$ cat src/rtl/fifo_wr_arbiter_if.sv
// Handshake bundle between NREQ producers, the write arbiter and one FIFO write port.
// master: arbiter side. slave: producers plus FIFO side.
interface fifo_wr_arbiter_if #(
    parameter int NREQ = 4,
    parameter int DW   = 16
);
    localparam int IW = $clog2(NREQ);

    logic [NREQ-1:0]    req_valid;
    logic [NREQ*DW-1:0] req_data;
    logic [NREQ-1:0]    req_ready;
    logic               fifo_full;
    logic               fifo_wr;
    logic [DW-1:0]      fifo_din;
    logic               grant_vld;
    logic [IW-1:0]      grant_id;
    logic [NREQ*16-1:0] stat_cnt;

    modport master (
        input  req_valid, req_data, fifo_full,
        output req_ready, fifo_wr, fifo_din, grant_vld, grant_id, stat_cnt
    );

    modport slave (
        output req_valid, req_data, fifo_full,
        input  req_ready, fifo_wr, fifo_din, grant_vld, grant_id, stat_cnt
    );
endinterface

$ cat src/rtl/fifo_wr_arbiter.sv
// Burst-locked round-robin arbiter sharing one FIFO write port among NREQ producers.
// Optional per-requester saturating word counters: define FIFO_ARB_STATS_EN.
module fifo_wr_arbiter #(
    parameter int NREQ  = 4,
    parameter int DW    = 16,
    parameter int BURST = 4
) (
    input  logic                  clk,
    input  logic                  rst_n,
    fifo_wr_arbiter_if.master     bus
);
    localparam int IW = $clog2(NREQ);
    localparam int BW = (BURST > 1) ? $clog2(BURST) : 1;

    localparam logic [0:0]      ST_IDLE   = 1'b0;
    localparam logic [0:0]      ST_GRANT  = 1'b1;
    localparam logic [BW-1:0]   BEAT_LAST = BW'(BURST - 1);
    localparam logic [BW-1:0]   BEAT_ONE  = BW'(1);
    localparam logic [IW-1:0]   LAST_INIT = IW'(NREQ - 1);
    localparam logic [NREQ-1:0] ONE_HOT0  = {{(NREQ-1){1'b0}}, 1'b1};

    logic [0:0]      state_r, state_n;
    logic [IW-1:0]   owner_r, owner_n;
    logic [BW-1:0]   beat_r,  beat_n;
    logic [IW-1:0]   last_r,  last_n;

    logic            cur_valid_s;
    logic            xfer_s;
    logic            release_s;
    logic [NREQ-1:0] others_s;
    logic [NREQ-1:0] req_ready_s;
    logic [DW-1:0]   din_s;
    logic [IW:0]     idle_pick_s;
    logic [IW:0]     hand_pick_s;

    // Returns {found, index} of the first set bit searching base+1, base+2, ... base (mod NREQ).
    function automatic logic [IW:0] rr_pick(input logic [NREQ-1:0] vld, input logic [IW-1:0] base);
        logic [IW:0] res;
        int          idx;
        res = {(IW+1){1'b0}};
        for (int k = 1; k <= NREQ; k++) begin
            idx = int'(base) + k;
            if (idx >= NREQ) begin
                idx = idx - NREQ;
            end
            if (!res[IW] && vld[IW'(idx)]) begin
                res = {1'b1, IW'(idx)};
            end
        end
        return res;
    endfunction

    // Transfer, release and hand-off candidates for the current owner.
    always_comb begin
        din_s = {DW{1'b0}};
        for (int i = 0; i < NREQ; i++) begin
            if (owner_r == IW'(i)) begin
                din_s = bus.req_data[i*DW +: DW];
            end else begin
                din_s = din_s;
            end
        end
        cur_valid_s = bus.req_valid[owner_r];
        xfer_s      = (state_r == ST_GRANT) && cur_valid_s && !bus.fifo_full;
        release_s   = (state_r == ST_GRANT) && ((xfer_s && (beat_r == BEAT_LAST)) || !cur_valid_s);
        others_s    = bus.req_valid & ~(ONE_HOT0 << owner_r);
        if (xfer_s) begin
            req_ready_s = ONE_HOT0 << owner_r;
        end else begin
            req_ready_s = {NREQ{1'b0}};
        end
        idle_pick_s = rr_pick(bus.req_valid, last_r);
        hand_pick_s = rr_pick(others_s, owner_r);
    end

    // Next-state logic: IDLE arbitrates for one cycle, GRANT hands off directly when possible.
    always_comb begin
        state_n = state_r;
        owner_n = owner_r;
        beat_n  = beat_r;
        last_n  = last_r;
        case (state_r)
            ST_IDLE: begin
                beat_n = {BW{1'b0}};
                if (idle_pick_s[IW]) begin
                    state_n = ST_GRANT;
                    owner_n = idle_pick_s[IW-1:0];
                end else begin
                    state_n = ST_IDLE;
                end
            end
            ST_GRANT: begin
                if (release_s) begin
                    last_n = owner_r;
                    beat_n = {BW{1'b0}};
                    if (hand_pick_s[IW]) begin
                        state_n = ST_GRANT;
                        owner_n = hand_pick_s[IW-1:0];
                    end else begin
                        state_n = ST_IDLE;
                    end
                end else if (xfer_s) begin
                    beat_n = beat_r + BEAT_ONE;
                end else begin
                    beat_n = beat_r;
                end
            end
            default: begin
                state_n = ST_IDLE;
                beat_n  = {BW{1'b0}};
            end
        endcase
    end

    // Arbitration state registers.
    always_ff @(posedge clk or negedge rst_n) begin
        if (!rst_n) begin
            state_r <= ST_IDLE;
            owner_r <= {IW{1'b0}};
            beat_r  <= {BW{1'b0}};
            last_r  <= LAST_INIT;
        end else begin
            state_r <= state_n;
            owner_r <= owner_n;
            beat_r  <= beat_n;
            last_r  <= last_n;
        end
    end

    assign bus.fifo_wr   = xfer_s;
    assign bus.fifo_din  = din_s;
    assign bus.req_ready = req_ready_s;
    assign bus.grant_vld = (state_r == ST_GRANT);
    assign bus.grant_id  = owner_r;

`ifdef FIFO_ARB_STATS_EN
    for (genvar gi = 0; gi < NREQ; gi++) begin : g_stat
        logic [15:0] cnt_r;

        // Accepted-word counter, sticks at all-ones.
        always_ff @(posedge clk or negedge rst_n) begin
            if (!rst_n) begin
                cnt_r <= 16'h0000;
            end else if (req_ready_s[gi] && (cnt_r != 16'hFFFF)) begin
                cnt_r <= cnt_r + 16'h0001;
            end else begin
                cnt_r <= cnt_r;
            end
        end

        assign bus.stat_cnt[gi*16 +: 16] = cnt_r;
    end
`else
    assign bus.stat_cnt = {(NREQ*16){1'b0}};
`endif

endmodule
$ cat src/flat_wrapper.sv
// flat-port wrapper written by rule: the top's interface ports become plain ports
module fifo_wr_arbiter_flat 
#(
    parameter int NREQ  = 4,
    parameter int DW    = 16,
    parameter int BURST = 4
)
  (clk, rst_n, bus_req_valid, bus_req_data, bus_fifo_full, bus_req_ready, bus_fifo_wr, bus_fifo_din, bus_grant_vld, bus_grant_id, bus_stat_cnt);
  fifo_wr_arbiter_if #(.NREQ(NREQ), .DW(DW)) bus_i ();
  input  logic clk;
  input  logic rst_n;
  input wire logic [$bits(bus_i.req_valid)-1:0] bus_req_valid;
  input wire logic [$bits(bus_i.req_data)-1:0] bus_req_data;
  input wire logic [$bits(bus_i.fifo_full)-1:0] bus_fifo_full;
  output wire logic [$bits(bus_i.req_ready)-1:0] bus_req_ready;
  output wire logic [$bits(bus_i.fifo_wr)-1:0] bus_fifo_wr;
  output wire logic [$bits(bus_i.fifo_din)-1:0] bus_fifo_din;
  output wire logic [$bits(bus_i.grant_vld)-1:0] bus_grant_vld;
  output wire logic [$bits(bus_i.grant_id)-1:0] bus_grant_id;
  output wire logic [$bits(bus_i.stat_cnt)-1:0] bus_stat_cnt;
  assign bus_i.req_valid = bus_req_valid;
  assign bus_i.req_data = bus_req_data;
  assign bus_i.fifo_full = bus_fifo_full;
  assign bus_req_ready = bus_i.req_ready;
  assign bus_fifo_wr = bus_i.fifo_wr;
  assign bus_fifo_din = bus_i.fifo_din;
  assign bus_grant_vld = bus_i.grant_vld;
  assign bus_grant_id = bus_i.grant_id;
  assign bus_stat_cnt = bus_i.stat_cnt;
  fifo_wr_arbiter #(.NREQ(NREQ), .DW(DW), .BURST(BURST)) u_core (.clk(clk), .rst_n(rst_n), .bus(bus_i));
endmodule
$ cat config.mk
export PLATFORM = ihp-sg13g2
export DESIGN_NAME = fifo_wr_arbiter_flat
export DESIGN_NICKNAME = d
export VERILOG_FILES = /design/src/rtl/fifo_wr_arbiter_if.sv /design/src/rtl/fifo_wr_arbiter.sv /design/src/flat_wrapper.sv
export SDC_FILE = /design/constraint.sdc
export NUM_CORES = 1
export LEC_CHECK = 0
export ABC_CLOCK_PERIOD_IN_PS = 2600
export BUFFER_PORTS_ARGS = -buffer_cell sg13g2_buf_4
export CAP_MARGIN = 10
export CORE_MARGIN = 35
export CORE_UTILIZATION = 40
export DETAILED_ROUTE_END_ITERATION = 10
export GPL_ROUTABILITY_DRIVEN = 0
export HOLD_SLACK_MARGIN = 0.06
export PLACE_DENSITY = 0.87
export SKIP_LAST_GASP = 1
export SLEW_MARGIN = 20
export SYNTH_ARGS = -nofsm -noshare
export SYNTH_HDL_FRONTEND = slang
export SYNTH_SLANG_ARGS = --single-unit
$ cat constraint.sdc
create_clock -name clk -period 2.6 [get_ports clk]
set_clock_uncertainty 0.2 [all_clocks]
set_input_delay 0.26 -clock clk [delete_from_list [all_inputs] [get_ports clk]]
set_output_delay 0.26 -clock clk [all_outputs]
set_load 0.005 [all_outputs]
# == Yosys cells after proc, flatten, opt, wreduce, memory -nomap -nowiden ==
# Index checks and enable logic that the tools add are counted.
# totals
ff_bits,7
latch_bits,0
ramBits,0
romBits,0
inputBits,71
output_inout_bits,88
wordCells,130
memories,0
# classes
n_addsub,17
multipliers,0
div,0
order_cmp,17
eq_ne,8
shifts,1
mux,58
bitwise,3
reduce_logical,22
# ops
op,n
16-bit two-way mux,4
"2-bit by 4-bit < comparator with 1-bit output, second input constant",8
2-bit two-way mux,13
3-bit two-way mux,8
1-bit two-way mux,20
1-bit binary-select mux with 2-bit select,9
"3-bit >= comparator, second input constant",6
"2-bit by 1-bit subtractor with 2-bit output, second input constant",8
"2-bit by 2-bit adder with 3-bit output, second input constant",4
1-bit logical AND,10
"2-bit by 3-bit adder with 4-bit output, second input constant",2
"4-bit by 3-bit >= comparator with 1-bit output, second input constant",2
1-bit logical NOT,8
2-bit case mux with 2 select lines,2
"2-bit by 1-bit adder with 3-bit output, second input constant",2
"2-bit == test, second input constant",3
4-bit bitwise AND,1
4-bit two-way mux,1
"2-bit != test, second input constant",2
4-bit NOT,1
"1-bit by 2-bit << shifter with 4-bit output, first input constant",1
"2-bit by 3-bit < comparator with 1-bit output, second input constant",1
"3-bit != test, second input constant",1
3-bit AND reduction,1
8 further kinds,8

# == Depth between registers and ports, before layout ==
# Gate-level depths: netlist of run 1.
# depth
depth_word,19
depth_mapped,6
ltp_nobuf,5

# == Worst setup path before layout of run 1 ==
# No wires, ideal clock.
# synth_timing
path_kind,flip-flop to output port
startpoint,"reg u_core.owner_r[1], in the netlist u_core.bus.grant_id[1]"
endpoint,out bus_fifo_din[10]
arrival_ns,0.896
setup_slack_ns,1.244
path_stages_with_launch,5
n_path_buf,3
path_cell_list,dfrbpq_1 -> buf_2 -> buf_2 -> buf_1 -> mux4_1
# synth_between
elab_chain_len,5
elab_cells_between_ends,8
# synth_lines
item,line_no,source
"start, declared",fifo_wr_arbiter.sv:23,"logic [IW-1:0] owner_r, owner_n;"
"start signal, assigned",fifo_wr_arbiter.sv:119,owner_r <= {IW{1'b0}};
"start signal, assigned",fifo_wr_arbiter.sv:124,owner_r <= owner_n;
2-bit logical NOT,fifo_wr_arbiter.sv:57,if (owner_r == IW'(i)) begin
16-bit two-way mux (3 in series),fifo_wr_arbiter.sv:57,
16-bit two-way mux (*),fifo_wr_arbiter.sv:57,
"end, declared",flat_wrapper.sv:17,output wire logic [$bits(bus_i.fifo_din)-1:0] bus_fifo_din;
# Every way passes the cells marked *; elsewhere a longest branch is shown, timed or not.

# == Worst setup path after layout of run 1 ==
# layout_timing
startpoint,"reg u_core.owner_r[0], in the netlist u_core.bus.grant_id[0]"
endpoint,out bus_fifo_din[9]
# Same word-level chain as after synthesis.

==> results_dict.tcl, run 1 <==
set metrics [dict create \
    status "complete, no violations" \
    finalSetupViolCount 0 \
    gr-usage-all-layers_pct 6.61 \
    cts_resized 0 \
    syn_area_sq_um 2250 \
    clock_path_buffers 2 \
    relSlewSlack_pct 84.5 \
    drv_fanout 0 \
    dp_hpwl_um 9990 \
    synthFlopType "dfrbpq_1" \
    grt.overflow.total 0 \
    hold_viol 0 \
    worstPathArrival_ns 1.30 \
    period_needed_ns 1.76 \
    cp-startpoint "u_core.bus.grant_id[0]" \
    yosysTopAreaCell "mux4_1" \
    portBuffers 94 \
    required_ns 2.14 \
    synth-warning-count 1 \
    drive_gt1_share_pct 37.7 \
    regArea_sq_um 343 \
    max_freq_ghz 0.568 \
    p_leak_nw 139 \
    synth_comb_area_leader "multiplexers" \
    ctsHoldBuffers 0 \
    startpoint_type "register" \
    htree_levels 1 \
    core_sq_um 5380 \
    die_h_um 145 \
    post_cts.repair.setup_buffers 0 \
    wire_per_inst_um 40.1 \
    root_buffer "buf_4" \
    grt_pass1_wl_um 14100 \
    drv_slew 0 \
    cp_max_fo 8 \
    grt_max_degree 9 \
    clk_latency_ns 0.16 \
    worst-setup-path-type "register to output pin" \
    nFillCells 288 \
    synth_seq_cells 7 \
    cts.clk_slew.worst_paths_ns 0.03 \
    wl_metal4_um 130 \
    die_w_um 145 \
    synthSimpleGateAreaFrac_pct 17.1 \
    route.detailed.drc 0 \
    tap_cells 0 \
    postRouteAntennaNets 0 \
    synthTopCellsByArea "mux4_1 29%, buf_1 21%, dfrbpq_1 15%" \
    routed_wl_um 10600 \
    peakVddDrop_v 0.00354 \
    grt_pass1_vias 1374 \
    rsz0062_at_grt "false" \
    synthXorXnorAreaFrac_pct 0.645 \
    syn_area_per_cell_sq_um 13.6 \
    n_antenna_cell 0 \
    clkSinkCount 7 \
    synth_top_cell_area_share_pct 28.8 \
    numCtsBuffers 3 \
    drt_iter0_markers 51 \
    rows 19 \
    worst_pin_slew_ns 0.388 \
    multi_input_area_sq_um 1280 \
    drtPass1Iterations 4 \
    worstPathCellList "buf_1 > mux4_1 > buf_4" \
    start_util_pct 41.8 \
    cp_slowest_cell "buf_1" \
    critical-path-max-stage-delay_ns 0.38 \
    cts_tree "done" \
    ios 159 \
    antenna_found_initial 0 \
    final_net_count 337 \
    hold_path_class "primary input to async pin" \
    r2r-start "u_core.bus.grant_id[0]" \
    die-area_sq_um 21000 \
    synthMuxAreaShare_pct 31.3 \
    via_per_inst 4.62 \
    maxCapViolCount 0 \
    tns_ns 0 \
    fin_crit_sh_pct 67.7 \
    cp-end-kind "output pin" \
    synth_compound_area_share_pct 7.74 \
    wl_metal2_um 4850 \
    num_vias 1224 \
    yosysSeqAreaShare_pct 15.2 \
    metal3WireLength_um 5650 \
    postSynthCellCount 166 \
    utilization_pct 67.0 \
    p_per_area_nw_per_um2 327 \
    yosysUniqueCellTypes 30 \
    syn2layout_area_growth_pct 60.2 \
]
[layer usage]
metal	share of wire (%)	track usage, %	vias up
Metal1	-	-	678
Metal2	46	13.9	521
Metal3	53	12.6	25
Metal4	1.2	0	0
Metal5	0	0	-
[power by group]
part | total (mW) | internal, mW | switching, mW
Combinational | 0.856 | 0.538 | 0.318
Clock | 0.0695 | 0.0433 | 0.0261
Sequential | 0.252 | 0.211 | 0.0417
[cells in the final DEF (no fill, tap or decap)]
cell type and count:
buf_4 97, tielo 64, mux4_1 17, nor2_1 11, buf_1 11, dfrbpq_1 7
inv_1 6, nor3_1 6, nand2_1 5, nor2b_1 5, a21oi_1 5, o21ai_1 4
or2_1 3, nor4_1 3, a221oi_1 3, and3_1 2, a22oi_1 2, and2_1 2
nand3_1 2, mux2_1 2, mux2_2 1, or4_1 1, nand3b_1 1, a21oi_2 1
a21o_1 1, nand2b_1 1, xnor2_1 1, or2_2 1
[flip-flops by register name, indices dropped and copies added, names as in the netlist]
| signal | flops |
|---|---|
| u_core.bus.grant_vld | 1 |
| u_core.beat_r | 2 |
| u_core.last_r | 2 |
| u_core.bus.grant_id | 2 |
[area by class of cell]
cell class / count / share of cell area (%)
inverters: 5 / 0.755
flip-flops and latches: 7 / 9.51
tie cells: 64 / 12.9
clock inverters: 1 / 0.151
clock buffers: 3 / 1.21
multi-input cells: 80 / 35.4
repair buffers: 105 / 40.1
[path summary, 6_finish.rpt]
| check | endpoint | slack (ns) | depth (start not counted) |
|---|---|---|---|
| setup / recovery | bus_fifo_din[9] | 0.84 | 3 |
| hold / removal | u_core.last_r[0] | 0.11 | 1 |
| setup reg to reg | u_core.bus.grant_id[0] | 1.01 | 6 |
| hold reg to reg | u_core.beat_r[0] | 0.12 | 2 |
| max in group asynchronous | u_core.bus.grant_id[0] | 2.07 | 1 |
| min in group clk | u_core.beat_r[0] | 0.12 | 2 |
[worst max-delay path, delay by kind of cell (launching register included)]
family | cells | cell delay (ns)
DFF | 1 | 0.33
buffers and inverters | 2 | 0.47
muxes | 1 | 0.33
[cell families after synthesis]
family / after synthesis
compound gates: 16
xor+xnor: 1
buf+inv: 78
flops: 7
mux: 20
other cells: 1
simple gates: 43
[synth_stat cells (3+ instances only)]
library cell   n
a21oi_1        5
dfrbpq_1       7
nor2b_1        5
mux4_1        17
buf_2          3
nor2_1        11
buf_1         66
a221oi_1       3
nand2_1        5
nor3_1         6
o21ai_1        4
nor4_1         3
inv_1          5
buf_4          3
or2_1          3
[through the flow]
stage	cell area (sq um)	cells	setup slack (ns)	hold WS (ns)	total power, mW
5_1_grt	3610	265	0.723	0.106	1.26
6_report	3610	265	0.841	0.108	1.18
3_3_place_gp	3560	261	1.02	0.0994	1.10
2_1_floorplan	2710	229	1.24	0.0851	0.778
4_1_cts	3610	265	0.824	0.106	1.18
3_5_place_dp	3560	261	1.01	0.104	1.11
(Power assumes the default switching activity.)
==> inputs of run 2 (changes only) <==
--- a/config.mk
+++ b/config.mk
@@ -5,15 +5,15 @@
 export SDC_FILE = /design/constraint.sdc
 export NUM_CORES = 1
 export LEC_CHECK = 0
-export ABC_CLOCK_PERIOD_IN_PS = 2600
+export ABC_CLOCK_PERIOD_IN_PS = 1700
 export BUFFER_PORTS_ARGS = -buffer_cell sg13g2_buf_4
 export CAP_MARGIN = 10
 export CORE_MARGIN = 35
-export CORE_UTILIZATION = 40
+export CORE_UTILIZATION = 38
 export DETAILED_ROUTE_END_ITERATION = 10
 export GPL_ROUTABILITY_DRIVEN = 0
 export HOLD_SLACK_MARGIN = 0.06
-export PLACE_DENSITY = 0.87
+export PLACE_DENSITY = 0.83
 export SKIP_LAST_GASP = 1
 export SLEW_MARGIN = 20
 export SYNTH_ARGS = -nofsm -noshare
==> constraint.sdc (replaced) <==
create_clock -name clk -period 1.7 [get_ports clk]
set_clock_uncertainty 0.2 [all_clocks]
set_input_delay 0.17 -clock clk [delete_from_list [all_inputs] [get_ports clk]]
set_output_delay 0.17 -clock clk [all_outputs]
set_load 0.005 [all_outputs]
==> results_dict.tcl, run 2 (synthesized netlist as in run 1, its figures left out) <==
set metrics [dict create \
    status "complete, no violations" \
    die_h_um 147 \
    final_net_count 339 \
    postRouteAntennaNets 0 \
    start_util_pct 40.8 \
    cts_tree "done" \
    peakVddDrop_v 0.00318 \
    maxCapViolCount 0 \
    root_buffer "buf_4" \
    numCtsBuffers 3 \
    cts.clk_slew.worst_paths_ns 0.03 \
    dp_hpwl_um 10100 \
    worstPathCellList "buf_2 > buf_2 > buf_1 > mux4_1 > buf_4" \
    worst-setup-path-type "register to output pin" \
    core_sq_um 5520 \
    ios 159 \
    top_layer_used "Metal4" \
    grt.overflow.total 0 \
    htree_levels 1 \
    worst_pin_slew_ns 0.195 \
    via_per_inst 4.79 \
    routed_wl_um 10900 \
    drtPass1Iterations 4 \
    wl_metal4_um 135 \
    grt_max_degree 9 \
    clock_path_buffers 2 \
    required_ns 1.33 \
    rows 19 \
    relSlewSlack_pct 92.2 \
    cp-end-kind "output pin" \
    startpoint_type "register" \
    fin_crit_sh_pct 94.8 \
    rsz0062_at_grt "false" \
    hold_viol 0 \
    grt_pass1_vias 1394 \
    clkSinkCount 7 \
    route.detailed.drc 0 \
    cp_slowest_cell "dfrbpq_1" \
    drv_slew 0 \
    drv_fanout 0 \
    path_delay_family "buffers and inverters" \
    n_antenna_cell 0 \
    crit_top_cell "buf_2" \
    drive_gt1_share_pct 39.0 \
    finalSetupViolCount 0 \
    period_needed_ns 1.61 \
    syn2layout_area_growth_pct 62.0 \
    p_leak_nw 144 \
    final_cell_mix "97 x buf_4, 64 x tielo, 17 x mux4_1" \
    hold_path_class "primary input to register" \
    whs_ns 0.102 \
    gr-usage-all-layers_pct 6.44 \
    p_per_area_nw_per_um2 502 \
    tns_ns 0 \
    clk_latency_ns 0.16 \
    die-area_sq_um 21600 \
    max_freq_ghz 0.621 \
    worstPathArrival_ns 1.24 \
    final_common_cell "buf_4" \
    die_w_um 147 \
    grt_pass1_wl_um 14100 \
    critical-path-max-stage-delay_ns 0.24 \
    tap_cells 0 \
    metal3WireLength_um 4980 \
    wl_metal2_um 5780 \
    drt_iter0_markers 65 \
    cp_max_fo 8 \
    portBuffers 94 \
    wire_per_inst_um 40.8 \
    crit_buf_inv 4 \
    num_vias 1279 \
    antenna_found_initial 0 \
]
run 2: final cells by class:
cell class	instances	area (sq um)
fillers	306	1870
clock buffers	3	43.5
flip-flops and latches	7	343
inverters	5	27.2
tie cells	64	464
clock inverters	1	5.44
multi-input cells	80	1280
repair buffers	107	1480
run 2: per-stage QoR:
| step | utilization, % | std cells | area (sq um) | power, mW | worst slack [ns] |
|---|---|---|---|---|---|
| 6_report | 66.1 | 267 | 3650 | 1.83 | 0.0892 |
| 5_1_grt | 66.1 | 267 | 3650 | 1.93 | 0.0166 |
| 4_1_cts | 66.1 | 267 | 3640 | 1.82 | 0.0697 |
| 3_5_place_dp | 64.6 | 261 | 3560 | 1.71 | 0.226 |
| 3_3_place_gp | 64.6 | 261 | 3560 | 1.69 | 0.264 |
| 2_1_floorplan | - | 229 | 2710 | 1.19 | 0.432 |
run 2: metal layers:
| metal | GRT usage, % | up-vias |
|---|---|---|
| Metal4 | 0 | 0 |
| Metal5 | 0 | - |
| Metal1 | - | 679 |
| Metal3 | 10.9 | 36 |
| Metal2 | 15.3 | 564 |
run 2: what timing repair did:
| item | CTS | global route |
|---|---|---|
| resized for setup | 0 | 1 |
| hold endpoints to repair | 8 | 0 |
| setup buffers | 0 | 0 |
| hold buffers | 2 | 0 |
| setup endpoints to repair | 0 | 1 |
run 2: worst paths after layout:
path                                         from  slack [ns]                      to  cells after the start
max                        u_core.bus.grant_id[1]        0.09         bus_fifo_din[9]                      5
min                              bus_req_valid[3]        0.10    u_core.bus.grant_vld                      3
max reg2reg                u_core.bus.grant_id[0]        0.19  u_core.bus.grant_id[0]                      5
min reg2reg                      u_core.beat_r[0]        0.12        u_core.beat_r[0]                      2
max in group asynchronous                   rst_n        0.89  u_core.bus.grant_id[0]                      2
min in group asynchronous                   rst_n        0.39        u_core.beat_r[0]                      2
run 2: power breakdown:
group	internal (mW)	switching (mW)	total, mW
Sequential	0.322	0.0549	0.377
Clock	0.0662	0.0396	0.106
Combinational	0.830	0.516	1.35
Total	1.22	0.610	1.83
run 2: tightest hold or removal path, cell delays in order:
cell	delay, ns
buf_4	0.09
nor4_1	0.05
a22oi_1	0.08
